File: config.mk
export PLATFORM = asap7
export DESIGN_NAME = button_press_decoder
export DESIGN_NICKNAME = d
export VERILOG_FILES = /design/src/rtl/button_press_decoder.sv
export SDC_FILE = /design/constraint.sdc
export NUM_CORES = 1
export LEC_CHECK = 0
export BUFFER_PORTS_ARGS = -buffer_cell BUFx4_ASAP7_75t_R
export CORE_ASPECT_RATIO = 1.2
export CORE_MARGIN = 1.5
export CORE_UTILIZATION = 50
export CORNER = TC
export DETAILED_ROUTE_END_ITERATION = 16
export MAX_ROUTING_LAYER = M5
export PLACE_DENSITY = 0.7
export REMOVE_ABC_BUFFERS = 1
export SYNTH_ARGS = -nofsm -noshare
export SYNTH_HDL_FRONTEND = slang
export SYNTH_SLANG_ARGS = --single-unit
File: constraint.sdc
# times in ps, capacitances in fF
create_clock -name c50M -period 429 [get_ports c50M]
set_clock_uncertainty 15 [all_clocks]
set_input_delay 42.9 -clock c50M [delete_from_list [all_inputs] [get_ports c50M]]
set_output_delay 42.9 -clock c50M [all_outputs]
set_load 1 [all_outputs]
File: src/rtl/button_press_decoder.sv
// Turns the debounced button level into press/release/click/long/repeat pulses and a press count.
// Define BTN_DECODER_REPEAT_EN to enable auto-repeat pulses while a long press is held.
module button_press_decoder #(
  parameter int unsigned LONG_CYCLES   = 25000000,
  parameter int unsigned REPEAT_CYCLES = 5000000,
  parameter int unsigned CNT_W         = 26
) (
  input  logic       c50M,
  input  logic       nReset,
  input  logic       ButtonIn,
  output logic       Held,
  output logic       PressPulse,
  output logic       ReleasePulse,
  output logic       ClickPulse,
  output logic       LongPulse,
  output logic       RepeatPulse,
  output logic [7:0] PressCount
);

  // state | meaning
  // IDLE  | button released, waiting for btn_q
  // SHORT | pressed, hold shorter than LONG_CYCLES
  // LONG  | pressed, long press already reported
  typedef enum logic [1:0] {IDLE, SHORT, LONG} state_t;

  if (LONG_CYCLES < 2 || REPEAT_CYCLES < 2 ||
      64'(LONG_CYCLES) > ((64'd1 << CNT_W) - 64'd1) ||
      64'(REPEAT_CYCLES) > ((64'd1 << CNT_W) - 64'd1)) begin : g_bad_params
    $error("button_press_decoder: LONG_CYCLES/REPEAT_CYCLES out of range for CNT_W");
  end

  localparam logic [CNT_W-1:0] LONG_CMP = CNT_W'(LONG_CYCLES);
  localparam logic [CNT_W-1:0] CNT_ONE  = CNT_W'(1);
`ifdef BTN_DECODER_REPEAT_EN
  localparam logic [CNT_W-1:0] REP_CMP  = CNT_W'(REPEAT_CYCLES);
`endif

  state_t           state_q, state_d;
  logic [CNT_W-1:0] cnt_q, cnt_d;
  logic [7:0]       pcnt_q, pcnt_d;
  logic             btn_q;
  logic             held_q, held_d;
  logic             press_q, press_d;
  logic             rel_q, rel_d;
  logic             click_q, click_d;
  logic             long_q, long_d;
  logic             rep_q, rep_d;

  always_ff @(posedge c50M or negedge nReset) begin
    if (!nReset) begin
      state_q <= IDLE;
      cnt_q   <= '0;
      pcnt_q  <= '0;
      btn_q   <= 1'b0;
      held_q  <= 1'b0;
      press_q <= 1'b0;
      rel_q   <= 1'b0;
      click_q <= 1'b0;
      long_q  <= 1'b0;
      rep_q   <= 1'b0;
    end else begin
      state_q <= state_d;
      cnt_q   <= cnt_d;
      pcnt_q  <= pcnt_d;
      btn_q   <= ButtonIn;
      held_q  <= held_d;
      press_q <= press_d;
      rel_q   <= rel_d;
      click_q <= click_d;
      long_q  <= long_d;
      rep_q   <= rep_d;
    end
  end

  // Release is checked first in every pressed state so it beats a coincident threshold.
  always_comb begin
    state_d = state_q;
    cnt_d   = cnt_q;
    pcnt_d  = pcnt_q;
    press_d = 1'b0;
    rel_d   = 1'b0;
    click_d = 1'b0;
    long_d  = 1'b0;
    rep_d   = 1'b0;
    case (state_q)
      IDLE: begin
        if (btn_q) begin
          state_d = SHORT;
          press_d = 1'b1;
          pcnt_d  = pcnt_q + 8'd1;
          cnt_d   = CNT_ONE;
        end
      end
      SHORT: begin
        if (!btn_q) begin
          state_d = IDLE;
          rel_d   = 1'b1;
          click_d = 1'b1;
          cnt_d   = '0;
        end else if (cnt_q == LONG_CMP) begin
          state_d = LONG;
          long_d  = 1'b1;
          cnt_d   = CNT_ONE;
        end else begin
          cnt_d   = cnt_q + CNT_ONE;
        end
      end
      LONG: begin
        if (!btn_q) begin
          state_d = IDLE;
          rel_d   = 1'b1;
          cnt_d   = '0;
        end else begin
`ifdef BTN_DECODER_REPEAT_EN
          if (cnt_q == REP_CMP) begin
            rep_d = 1'b1;
            cnt_d = CNT_ONE;
          end else begin
            cnt_d = cnt_q + CNT_ONE;
          end
`endif
        end
      end
      default: begin
        state_d = IDLE;
        cnt_d   = '0;
      end
    endcase
    held_d = (state_d != IDLE);
  end

  assign Held         = held_q;
  assign PressPulse   = press_q;
  assign ReleasePulse = rel_q;
  assign ClickPulse   = click_q;
  assign LongPulse    = long_q;
  assign RepeatPulse  = rep_q;
  assign PressCount   = pcnt_q;

endmodule

# After elaboration in Yosys (flattened, before gate mapping)
# Index checks and enable logic that the tools add are counted.
[word_totals]
elab_cells = 39
ff_bits = 42
out_inout_bits = 14
in_bits = 3
[op_classes]
n_reduce_logical = 5
add_sub_neg = 2
muxes = 18
eq_ne = 5
[ops]
columns = ["cell", "n"]
rows = [
  ["$mux 26", 4],
  ["$pmux 26 s3", 1],
  ["$add 26x1->26 const B", 1],
  ["$eq 26x25->1 const B", 1],
  ["$add 8x1->8 const B", 1],
  ["$mux 1", 8],
  ["$mux 2", 4],
  ["$pmux 2 s3", 1],
  ["$ne 2x2->1 const B", 2],
  ["$reduce_and 2->1", 2],
  ["$eq 2x1->1 const B", 1],
  ["$eq 2x2->1 const B", 1],
  ["$logic_not 2->1", 1],
  ["$reduce_bool 2->1", 1],
  ["$reduce_or 2->1", 1],
]

# Depth between registers and ports, before layout
# Gate-level depths: netlist (run 1).
[depth]
depth_word = 5
depth_mapped = 7
ltp_nobuf = 5

# Least setup slack after synthesis (run 1)
# OpenSTA, ideal clock, no wires.
[synth_timing]
path_kind = "register to register"
start = "register cnt_q[10]"
end = "register cnt_q[19]"
path_slack_ps = 120.8
required_ps = 385.8
t_arrival_ps = 265.0
n_path_buf = 0
path_stages_with_launch = 6
synth_period_minus_slack_ps = 308.2
setup_ps = 28.2
cell_sequence = "DFFASRHQNx1 > OR5x1 > OR2x2 > OR5x1 > OR3x1 > AOI221x1"
[synth_via]
elab_chain_len = 4
word_cells_on_any_way = 5
cone_classes = "add/sub (1); eq/ne (1); mux (3)"
[synth_lines]
columns = ["element", "line", "source"]
rows = [
  ["start: declaration", "39", "logic [CNT_W-1:0] cnt_q, cnt_d;"],
  ["start signal: assignment", "63", "cnt_q <= cnt_d;"],
  ["$add 26x1->26 or $eq 26x25->1 (tied branches)", "105, 100", ""],
  ["$mux 26 (*)", "100", "end else if (cnt_q == LONG_CMP) begin"],
  ["$mux 26 (*)", "95", "if (!btn_q) begin"],
  ["$pmux 26 s3 (*)", "85", "case (state_q)"],
]
# Every way passes the cells marked *; elsewhere a longest branch is shown, timed or not.
# A chain may end at the register's enable or synchronous reset.

# Worst setup path in the final report (run 1)
[layout_timing]
start = "register state_q[0]"
end = "register cnt_q[15]"
[layout_via]
elab_chain_len = 3
word_cells_on_any_way = 7
cone_classes = "eq/ne (4); mux (1); reduce/logical (2)"
[layout_lines]
columns = ["element", "line", "source"]
rows = [
  ["start: declaration", "38", "state_t state_q, state_d;"],
  ["start signal: assignment", "62", "state_q <= state_d;"],
  ["$eq 2x2->1 or $logic_not 2->1 (tied branches)", "85", ""],
  ["$ne 2x2->1 (no source line)", "--", ""],
  ["$reduce_and 2->1 (no source line)", "--", ""],
]
# Several ways; a longest one is shown, not always the timed one.

==> results of run 1 <==
[worst max-delay path, cell delays in order, from the launching register on]
cell         delay, ps
DFFASRHQNx1        102
OR3x1               50
OA21x2              30
NAND3x1             76
AND3x1              46
[registers in the layout (all words and copies together) (netlist names)]
name and flops:
PressPulse 1, btn_q 1, PressCount 8, state_q 2, ReleasePulse 1, ClickPulse 1
Held 1, LongPulse 1, cnt_q 26
[metrics by stage]
stage / area (sq um) / util [%]
after floorplan: 33.45 / -
after global placement: 36.84 / 58.50
after detailed placement: 36.84 / 58.50
after CTS: 37.65 / 59.77
after global routing: 37.72 / 59.88
final: 37.72 / 59.88
[cells in the mapped netlist]
library cell	n	area share (%)
BUFx2	7	1.6
NOR2x1	5	1.4
AO21x1	7	1.9
BUFx4f	1	0.36
XNOR2x1	2	1.1
AND2x2	11	3.0
OR3x1	16	4.3
NAND2x1	9	2.4
NOR3x1	2	0.99
AOI211x1	1	0.54
INVx2	1	0.18
AOI221x1	1	0.63
TIEHIx1	1	0.14
AOI21x1	2	0.72
OR5x1	5	1.8
INVx1	33	4.5
AO211x2	1	0.72
AND5x1	3	1.1
OR4x1	9	2.8
AND4x1	5	1.6
OA21x2	4	1.3
OA31x2	2	1.4
OR2x2	5	1.4
TIELOx1	1	0.14
OA211x2	3	1.1
XOR2x2	2	0.99
AND3x1	18	4.9
XNOR2x2	8	4.0
NAND3x1	2	0.99
DFFASRHQNx1	42	49
OAI21x1	8	2.9
[per-layer routing]
metal / GRT usage, % / up-vias / routed length [microns]
M5: 1.656 / 0 / 14
M2: 11.73 / 1163 / 193
M4: 1.587 / 14 / 36
M3: 11.16 / 106 / 275
M1: - / 807 / -
M6: - / 0 / 0
M7: - / - / 0
[worst paths after layout]
kind                                      end  cells past startpoint
max in group asynchronous           cnt_q[25]                      3
min in group asynchronous            cnt_q[2]                      3
worst max-delay path                cnt_q[15]                      4
worst min-delay path                    btn_q                      3
worst min register to register  PressCount[7]                      2
worst max register to register      cnt_q[15]                      4
[power breakdown]
part / internal, mW / switching (mW)
registers: 0.0893 / 0.0115
logic: 0.0305 / 0.0235
clock network: 0.0174 / 0.0361
total: 0.137 / 0.0710
[final cells by class]
type / count / area [sq um]
sequential: 42 / 15.92
inverter: 34 / 1.502
clock buffer: 7 / 0.5103
tap: 64 / 1.866
clock inverter: 1 / 0.07290
tie: 43 / 1.881
timing repair buffer: 19 / 1.823
multi-input combinational: 131 / 14.14
fill: 337 / 25.27
[cell families after synthesis]
| group | Yosys count | share of synthesized area, % |
|---|---|---|
| flip-flops | 42 | 49.32 |
| AO/OA/AOI/OAI | 29 | 11.11 |
| other | 2 | 0.2710 |
| XOR/XNOR | 12 | 6.052 |
| buffers and inverters | 42 | 6.594 |
| AND/OR/NAND/NOR | 90 | 26.65 |
[layout by cell type, fill, tap and decap left out, drive strengths merged, types with 2 or more instances in the layout]
master / instances
NAND3: 2
BUF: 26
NOR2: 5
AND4: 5
TIEHI: 42
AOI21: 2
INV: 35
XNOR2: 10
NOR3: 2
AO21: 7
AND2: 11
AND3: 18
OA31: 2
AND5: 3
OR2: 5
OR4: 9
OR5: 5
XOR2: 2
NAND2: 9
DFFASRHQN: 42
OA21: 4
OA211: 3
OR3: 16
OAI21: 8
[repair_timing]
item                                    in CTS  in global routing
endpoints found under the hold margin       43                  7
hold buffers                                 3                  1
endpoints found under the setup margin       0                  0
==> flow_summary.toml, run 1 <==
[run_status]
status = "finished, final reports clean"

[power_and_ir_drop]
irDropWorstVdd_mv = 1.288
p_per_area_nw_per_um2 = 5522
totalPowerFinal_uw = 208.3
cellLeakagePower_nw = 24.04

[critical_path]
start_kind = "flip-flop"
critical_path.startpoint = "state_q[0]"
worstPathArrival_ps = 365
r2r_start = "state_q[0]"
path_max_fanout = 22
r2r_slack_ps = 85
cp.required_ps = 450
path_class = "reg2reg"
endpoint_kind = "flip-flop"

[floorplan]
fp.dieH_microns = 11.80
placementRows = 32
start_util_pct = 51.25
die_width_microns = 10.33
dieArea_sq_um = 122.0
ios = 17
core_area_sq_um = 62.99

[grt]
grt_start_max_net_pins = 43
grt_pass1_wl_microns = 870
overflow = 0
grt.total_usage_pct = 7.004
first_global_vias = 1886

[sta]
rsz0062_at_grt = "no"
fmax_ghz = 2.907
max-slew-margin-rel_pct = 50.03
tightest_slew_ps = 159.9
setup-tns-final_ps = 0
hold_viol = 0
report.final.slew_viol_count = 0
fin_crit_sh_pct = 80.19
fin_crit_ps = 344.0
setup_violations = 0
setup_slack_ps = 84.97
whs_ps = 9.636

[finish]
n_antenna_cell = 0
drive_above_1_share_pct = 23.10
nets = 279
stdcell_count = 341
area_growth_pct = 16.85

[clocking]
cts_post_setup_buffers_inserted = 0
cts_max_path_buffers = 2
clk_latency_ps = 54
cts_resized = 0
clkSlewWorstSetupHoldPaths_ps = 37
cts_made_buffers = 5
clockRootBuffer = "BUFx2"
clock-sinks = 42
htreeDepth = 2
cts_tree = "built"

[drt]
firstDrtPassIters = 4
vias = 2090
ant_nets = 0
vias_per_cell = 6.129
wl_per_cell_microns = 1.525
drtIter0Drc = 38
drc_errors = 0
wirelength_microns = 520

[placement]
place_congestion = 0.5695
dp_slack_ps = 90.25
dpl.hpwl_microns = 384.6
io_buffers = 15
dp_cells = 329

[flow_run]
max-cap-violations = 0

[synth]
syn_area_per_cell_sq_um = 0.1488
ys_warn_count = 1
ys_seq_elements = 42
yosys.cell_types.count = 31
synthCells = 217
syn_area_sq_um = 32.28
ys_seq_area_share_pct = 49.32

[hold_path]
hold_class = "in2reg"
hp-start = "ButtonIn"
Note: power is estimated with default switching activity, not from simulation.
==> run 2: changes to the inputs <==
--- a/config.mk
+++ b/config.mk
@@ -5,6 +5,7 @@
 export SDC_FILE = /design/constraint.sdc
 export NUM_CORES = 1
 export LEC_CHECK = 0
+export ABC_AREA = 1
 export BUFFER_PORTS_ARGS = -buffer_cell BUFx4_ASAP7_75t_R
 export CORE_ASPECT_RATIO = 1.2
 export CORE_MARGIN = 1.5
@@ -12,7 +13,7 @@
 export CORNER = TC
 export DETAILED_ROUTE_END_ITERATION = 16
 export MAX_ROUTING_LAYER = M5
-export PLACE_DENSITY = 0.7
+export PLACE_DENSITY = 0.72
 export REMOVE_ABC_BUFFERS = 1
 export SYNTH_ARGS = -nofsm -noshare
 export SYNTH_HDL_FRONTEND = slang
==> constraint.sdc (replaced) <==
# times in ps, capacitances in fF
create_clock -name c50M -period 310 [get_ports c50M]
set_clock_uncertainty 15 [all_clocks]
set_input_delay 31 -clock c50M [delete_from_list [all_inputs] [get_ports c50M]]
set_output_delay 31 -clock c50M [all_outputs]
set_load 1 [all_outputs]
==> run 2 against run 1 <==
Effect of this change: global-route usage rose by 1.0 points; final cell count rose by 35%; first-iteration DRC count rose by 45%; count of clock-buffer cells in the layout fell by 1; routed wire length rose by 37%; sequential power rose by 37%; combinational power rose by 110%; clock power rose by 71%; final area rose by 33%; total power rose by 65%; core utilization rose by 1.9 points; register-to-register slack got worse by 73 ps; largest power group unchanged.
==> flow_summary.toml, run 2 <==
[run_status]
status = "finished, final reports clean"

[floorplan]
placementRows = 36
core_area_sq_um = 81.36
dieArea_sq_um = 149.0
start_util_pct = 51.97
die_width_microns = 11.39
fp.dieH_microns = 13.07
ios = 17

[finish]
nets = 390
top_register = "cnt_q"
final_util_pct = 61.79
largest_register_ff_count = 26
layout_commonest_cell = "NOR2x1"
area_growth_pct = 18.90
final_cell_area_sq_um = 50.27
drive_above_1_share_pct = 28.35
num-fill-cells = 462
most-common-layout-cells = "NOR2x1 (51), NAND2x1 (47), DFFASRHQNx1 (42), TIEHIx1 (42), INVx1 (34)"
n_antenna_cell = 0

[hold_path]
hold_class = "in2reg"
hp-start = "ButtonIn"

[placement]
place_congestion = 0.5841
dpl.hpwl_microns = 577.4
dp_slack_ps = 11.98
placed_area_sq_um = 48.36
io_buffers = 15

[critical_path]
endpoint_kind = "flip-flop"
worstPathArrival_ps = 324
path_max_fanout = 7
path_cells = "AOI21x1, NAND2x2, NAND2x2, INVx1, NAND2x1, AOI22x1, AND2x2"
cp_slowest_cell = "DFFASRHQNx1"
critical_path.startpoint = "state_q[1]"
worst_path_most_repeated_cell = "NAND2x2"
cp.required_ps = 336
path_class = "reg2reg"
r2r_start = "state_q[1]"
start_kind = "flip-flop"
slowest_delay_ps = 94

[drt]
wl_m3_microns = 401
drtIter0Drc = 55
wl_per_cell_microns = 1.546
firstDrtPassIters = 3
wl_m2_microns = 263
vias_per_cell = 5.741
wl_m4_microns = 33
ant_nets = 0
wirelength_microns = 711
drc_errors = 0
vias = 2641

[power_and_ir_drop]
irDropWorstVdd_mv = 2.247
cellLeakagePower_nw = 36.33
totalPowerFinal_uw = 343.1
p_per_area_nw_per_um2 = 6825

[synth]
synth_top_area_share_pct = 37.66
synth.most_common_cell = "NOR2x1"
synth_async_sr_flop_share_pct = 100.0
synth_area_leaders = "DFFASRHQNx1 (38%), NOR2x1 (11%), NAND2x1 (9.7%), OAI21x1 (4.4%), AND3x4 (4.3%)"
synth_top_area_cell = "DFFASRHQNx1"
syn_area_per_cell_sq_um = 0.1414
ys_seq_elements = 42
yosys.cell_types.count = 31
syn_area_sq_um = 42.28
ys_seq_area_share_pct = 37.66
synth_commonest_cells = "NOR2x1 (51), NAND2x1 (47), DFFASRHQNx1 (42)"
ys_warn_count = 1
synthCells = 299
synthFlopType = "DFFASRHQNx1"

[sta]
fin_crit_ps = 298.5
tightest_slew_ps = 202.4
max-slew-margin-rel_pct = 36.74
rsz0062_at_grt = "no"
hold_viol = 0
fin_crit_sh_pct = 96.29
fmax_ghz = 3.350
report.final.slew_viol_count = 0
setup_slack_ps = 11.51
setup-tns-final_ps = 0
setup_violations = 0

[grt]
grt.total_usage_pct = 8.027
first_global_vias = 2471
grt_pass1_wl_microns = 1147
overflow = 0
grt_start_max_net_pins = 43

[clocking]
cts_tree = "built"
htreeDepth = 2
cts_max_path_buffers = 2
clkSlewWorstSetupHoldPaths_ps = 43
clock-sinks = 42
clk_latency_ps = 56
clockRootBuffer = "BUFx2"
cts_made_buffers = 5

[flow_run]
max-cap-violations = 0
[run 2: cell types whose count changed after synthesis, sizes merged, moves of 6 or more]
cell,delta
OR4,-9
OR3,-13
NAND2,+42
NOR3,+8
XNOR2,-10
XOR2,+6
NAND3,+11
OAI21,+8
NOR2,+54
[run 2: repair_timing]
| item | in CTS | in global routing |
|---|---|---|
| hold endpoints to repair | 43 | 0 |
| setup buffers | 0 | 8 |
| setup endpoints to repair | 0 | 12 |
| hold buffers | 5 | 0 |
| resized for setup | 0 | 1 |
[run 2: area by class of cell]
class	instances	area (sq um)	share of cell area, %
Sequential cell	42	15.92	31.67
Multi-Input combinational cell	210	23.49	46.72
Timing Repair Buffer	48	4.432	8.817
Clock inverter	2	0.1895	0.3770
Inverter	37	1.691	3.364
Clock buffer	6	0.5686	1.131
Tie cell	43	1.881	3.741
Tap cell	72	2.100	4.176
[run 2: critical path, delay by kind of cell, from the launching register on]
kind            cells  cell delay [ps]
compound gates      2               48
buf+inv             1               24
flops               1               94
simple gates        4              100
[run 2: worst paths after layout]
path / end / slack [ps] / cells after the start
min reg2reg: PressCount[6] / 49 / 1
max reg2reg: cnt_q[7] / 12 / 7
min: btn_q / 11 / 4
min in group asynchronous: cnt_q[7] / 19 / 3
max: cnt_q[7] / 12 / 7
max in group asynchronous: cnt_q[3] / 207 / 3
[run 2: power breakdown]
part	internal (mW)	leakage (nW)	switching, mW	total (mW)
clock network	0.0338	0.878	0.0575	0.0913
registers	0.123	6.29	0.0152	0.138
logic	0.0574	29.2	0.0561	0.114
total	0.214	36.3	0.129	0.343
[run 2: cell families (layout without fill, tap and decap cells)]
logic type,after synthesis,count (layout),share of synthesized area [%]
xor+xnor,8,8,3.034
flops,42,42,37.66
compound gates,32,32,8.586
buf+inv,45,93,6.586
other cells,2,43,0.2069
simple gates,170,170,43.93
[run 2: metal layers]
metal / vias to the layer above / track usage, % / part of all wire (%)
M7: - / - / 0
M6: 0 / - / 0
M5: 0 / 1.349 / 1.8
M4: 16 / 1.330 / 4.6
M3: 79 / 13.84 / 56
M2: 1486 / 13.07 / 37
M1: 1060 / - / -
[run 2: through the flow]
stage / hold slack (ps) / cells
floorplan: -5.163 / 332
global placement: 28.54 / 439
detailed placement: 28.63 / 439
CTS: 8.715 / 452
global route: 6.480 / 460
finish: 11.09 / 460
==> run 3: changes to the inputs <==
--- a/config.mk
+++ b/config.mk
@@ -8,7 +8,7 @@
 export ABC_AREA = 1
 export BUFFER_PORTS_ARGS = -buffer_cell BUFx4_ASAP7_75t_R
 export CORE_ASPECT_RATIO = 1.2
-export CORE_MARGIN = 1.5
+export CORE_MARGIN = 2
 export CORE_UTILIZATION = 50
 export CORNER = TC
 export DETAILED_ROUTE_END_ITERATION = 16
==> run 3 against run 2 <==
Effect of this change: via count fell by 0.91%; first-iteration DRC count shrank 76%; final area fell by 1.1%; critical path type unchanged.
==> flow_summary.toml, run 3 (same netlist as run 2, synthesis figures left out) <==
[critical_path]
reg2reg_depth = 7
critical_path.startpoint = "cnt_q[4]"
cp.required_ps = 334
endpoint_kind = "flip-flop"
worst_path_most_repeated_cell = "NAND2x1"
r2r_start = "cnt_q[4]"
worstPathArrival_ps = 323
path_cells = "NAND2x1, NOR3x1, NAND2x1, OAI21x1, NAND2x2, BUFx3, AND3x4"
cp_num_buf_inv = 1
slowest_delay_ps = 94
r2r_slack_ps = 12
path_max_fanout = 9
start_kind = "flip-flop"
path_class = "reg2reg"
crit_family = "simple AND/OR/NAND/NOR gates"
r2r_end = "cnt_q[9]"
cp_slowest_cell = "DFFASRHQNx1"

[drt]
wirelength_microns = 705
vias = 2617
wl_m2_microns = 275
wl_per_cell_microns = 1.546
firstDrtPassIters = 2
wl_m3_microns = 372
drtIter0Drc = 13
wl_m4_microns = 41
vias_per_cell = 5.739
drc_errors = 0
ant_nets = 0

[floorplan]
dieArea_sq_um = 174.4
ios = 17
core_area_sq_um = 80.83
fp.dieH_microns = 14.07
start_util_pct = 52.31
placementRows = 36
die_width_microns = 12.39

[sta]
rsz0062_at_grt = "no"
setup-tns-final_ps = 0
fin_crit_sh_pct = 96.28
setup_violations = 0
fin_crit_ps = 298.5
tightest_slew_ps = 195.2
max-slew-margin-rel_pct = 39.00
whs_ps = 12.79
fmax_ghz = 3.350
report.final.slew_viol_count = 0
hold_viol = 0

[placement]
place_congestion = 0.6134
dpl.hpwl_microns = 562.3
dp_cells = 438
io_buffers = 15
placed_area_sq_um = 48.27

[clocking]
cts_made_buffers = 5
cts_tree = "built"
clkSlewWorstSetupHoldPaths_ps = 43
clk_latency_ps = 56
htreeDepth = 2
clock-sinks = 42
clockRootBuffer = "BUFx2"
cts_max_path_buffers = 2

[finish]
drive_above_1_share_pct = 27.60
n_antenna_cell = 0
stdcell_count = 456
top_register = "cnt_q"
final_cell_area_sq_um = 49.73
nets = 386
layout_commonest_cell = "NOR2x1"
multi_input_area_sq_um = 23.49
most-common-layout-cells = "NOR2x1 (51), NAND2x1 (47), DFFASRHQNx1 (42), TIEHIx1 (42), INVx1 (34)"
seq_area_sq_um = 15.92
area_growth_pct = 17.62
num-fill-cells = 460
largest_register_ff_count = 26

[hold_path]
min_path_cells = 4
holdPathEnd = "btn_q"
hp-start = "ButtonIn"
hold_class = "in2reg"

[run_status]
status = "finished, final reports clean"

[power_and_ir_drop]
cellLeakagePower_nw = 35.53
p_per_area_nw_per_um2 = 6548
irDropWorstVdd_mv = 2.067

[grt]
grt.total_usage_pct = 6.661
grt_start_max_net_pins = 43
overflow = 0
first_global_vias = 2457
grt_pass1_wl_microns = 1161

[flow_run]
max-cap-violations = 0
==> run 3: per-layer routing <==
metal	vias up	track usage, %	part of all wire, %
M4	15	1.245	5.8
M2	1467	11.35	39
M6	0	-	0
M1	1052	-	-
M3	83	10.83	53
M5	0	1.285	2.3
M7	-	-	0
==> run 3: worst register-to-register path, delay by kind of cell (launching register included) <==
family / cells / stage delay, ps
simple gates: 5 / 118
flops: 1 / 94
buf+inv: 1 / 34
compound gates: 1 / 21
==> run 3: metrics by stage <==
stage	utilization, %	total power, mW	worst slack [ps]
after global placement	59.72	0.2508	19.61
after global routing	61.53	0.3377	4.072
after floorplan	-	0.2138	13.95
final	61.53	0.3256	11.53
after CTS	60.91	0.3279	8.942
after detailed placement	59.72	0.2518	17.31
==> run 3: what timing repair did <==
action	CTS	global route
setup buffers	0	5
endpoints found under the setup margin	0	3
hold buffers	5	0
resized for setup	0	0
hold endpoints to repair	43	0
==> run 3: final cells by class <==
type,instances,area share [%]
tie,43,3.782
clock inverter,2,0.3225
timing repair buffer,44,8.150
multi-input combinational,210,47.23
clock buffer,6,0.8795
tap,72,4.222
sequential,42,32.01
inverter,37,3.401
==> run 3: power by group <==
part           internal, mW  leakage [nW]  switching [mW]
Clock                0.0226         0.588          0.0545
Combinational        0.0547          28.6          0.0544
Sequential            0.123          6.29          0.0163
==> run 3: worst max path at each step <==
| stage | endpoint | slack, ps | cells after the start |
|---|---|---|---|
| floorplan | cnt_q[10] | 14 | 7 |
| finish | cnt_q[9] | 12 | 7 |
| detailed placement | cnt_q[20] | 17 | 8 |
| global placement | cnt_q[15] | 20 | 7 |
| CTS | cnt_q[20] | 9 | 8 |
| global route | cnt_q[15] | 4 | 8 |
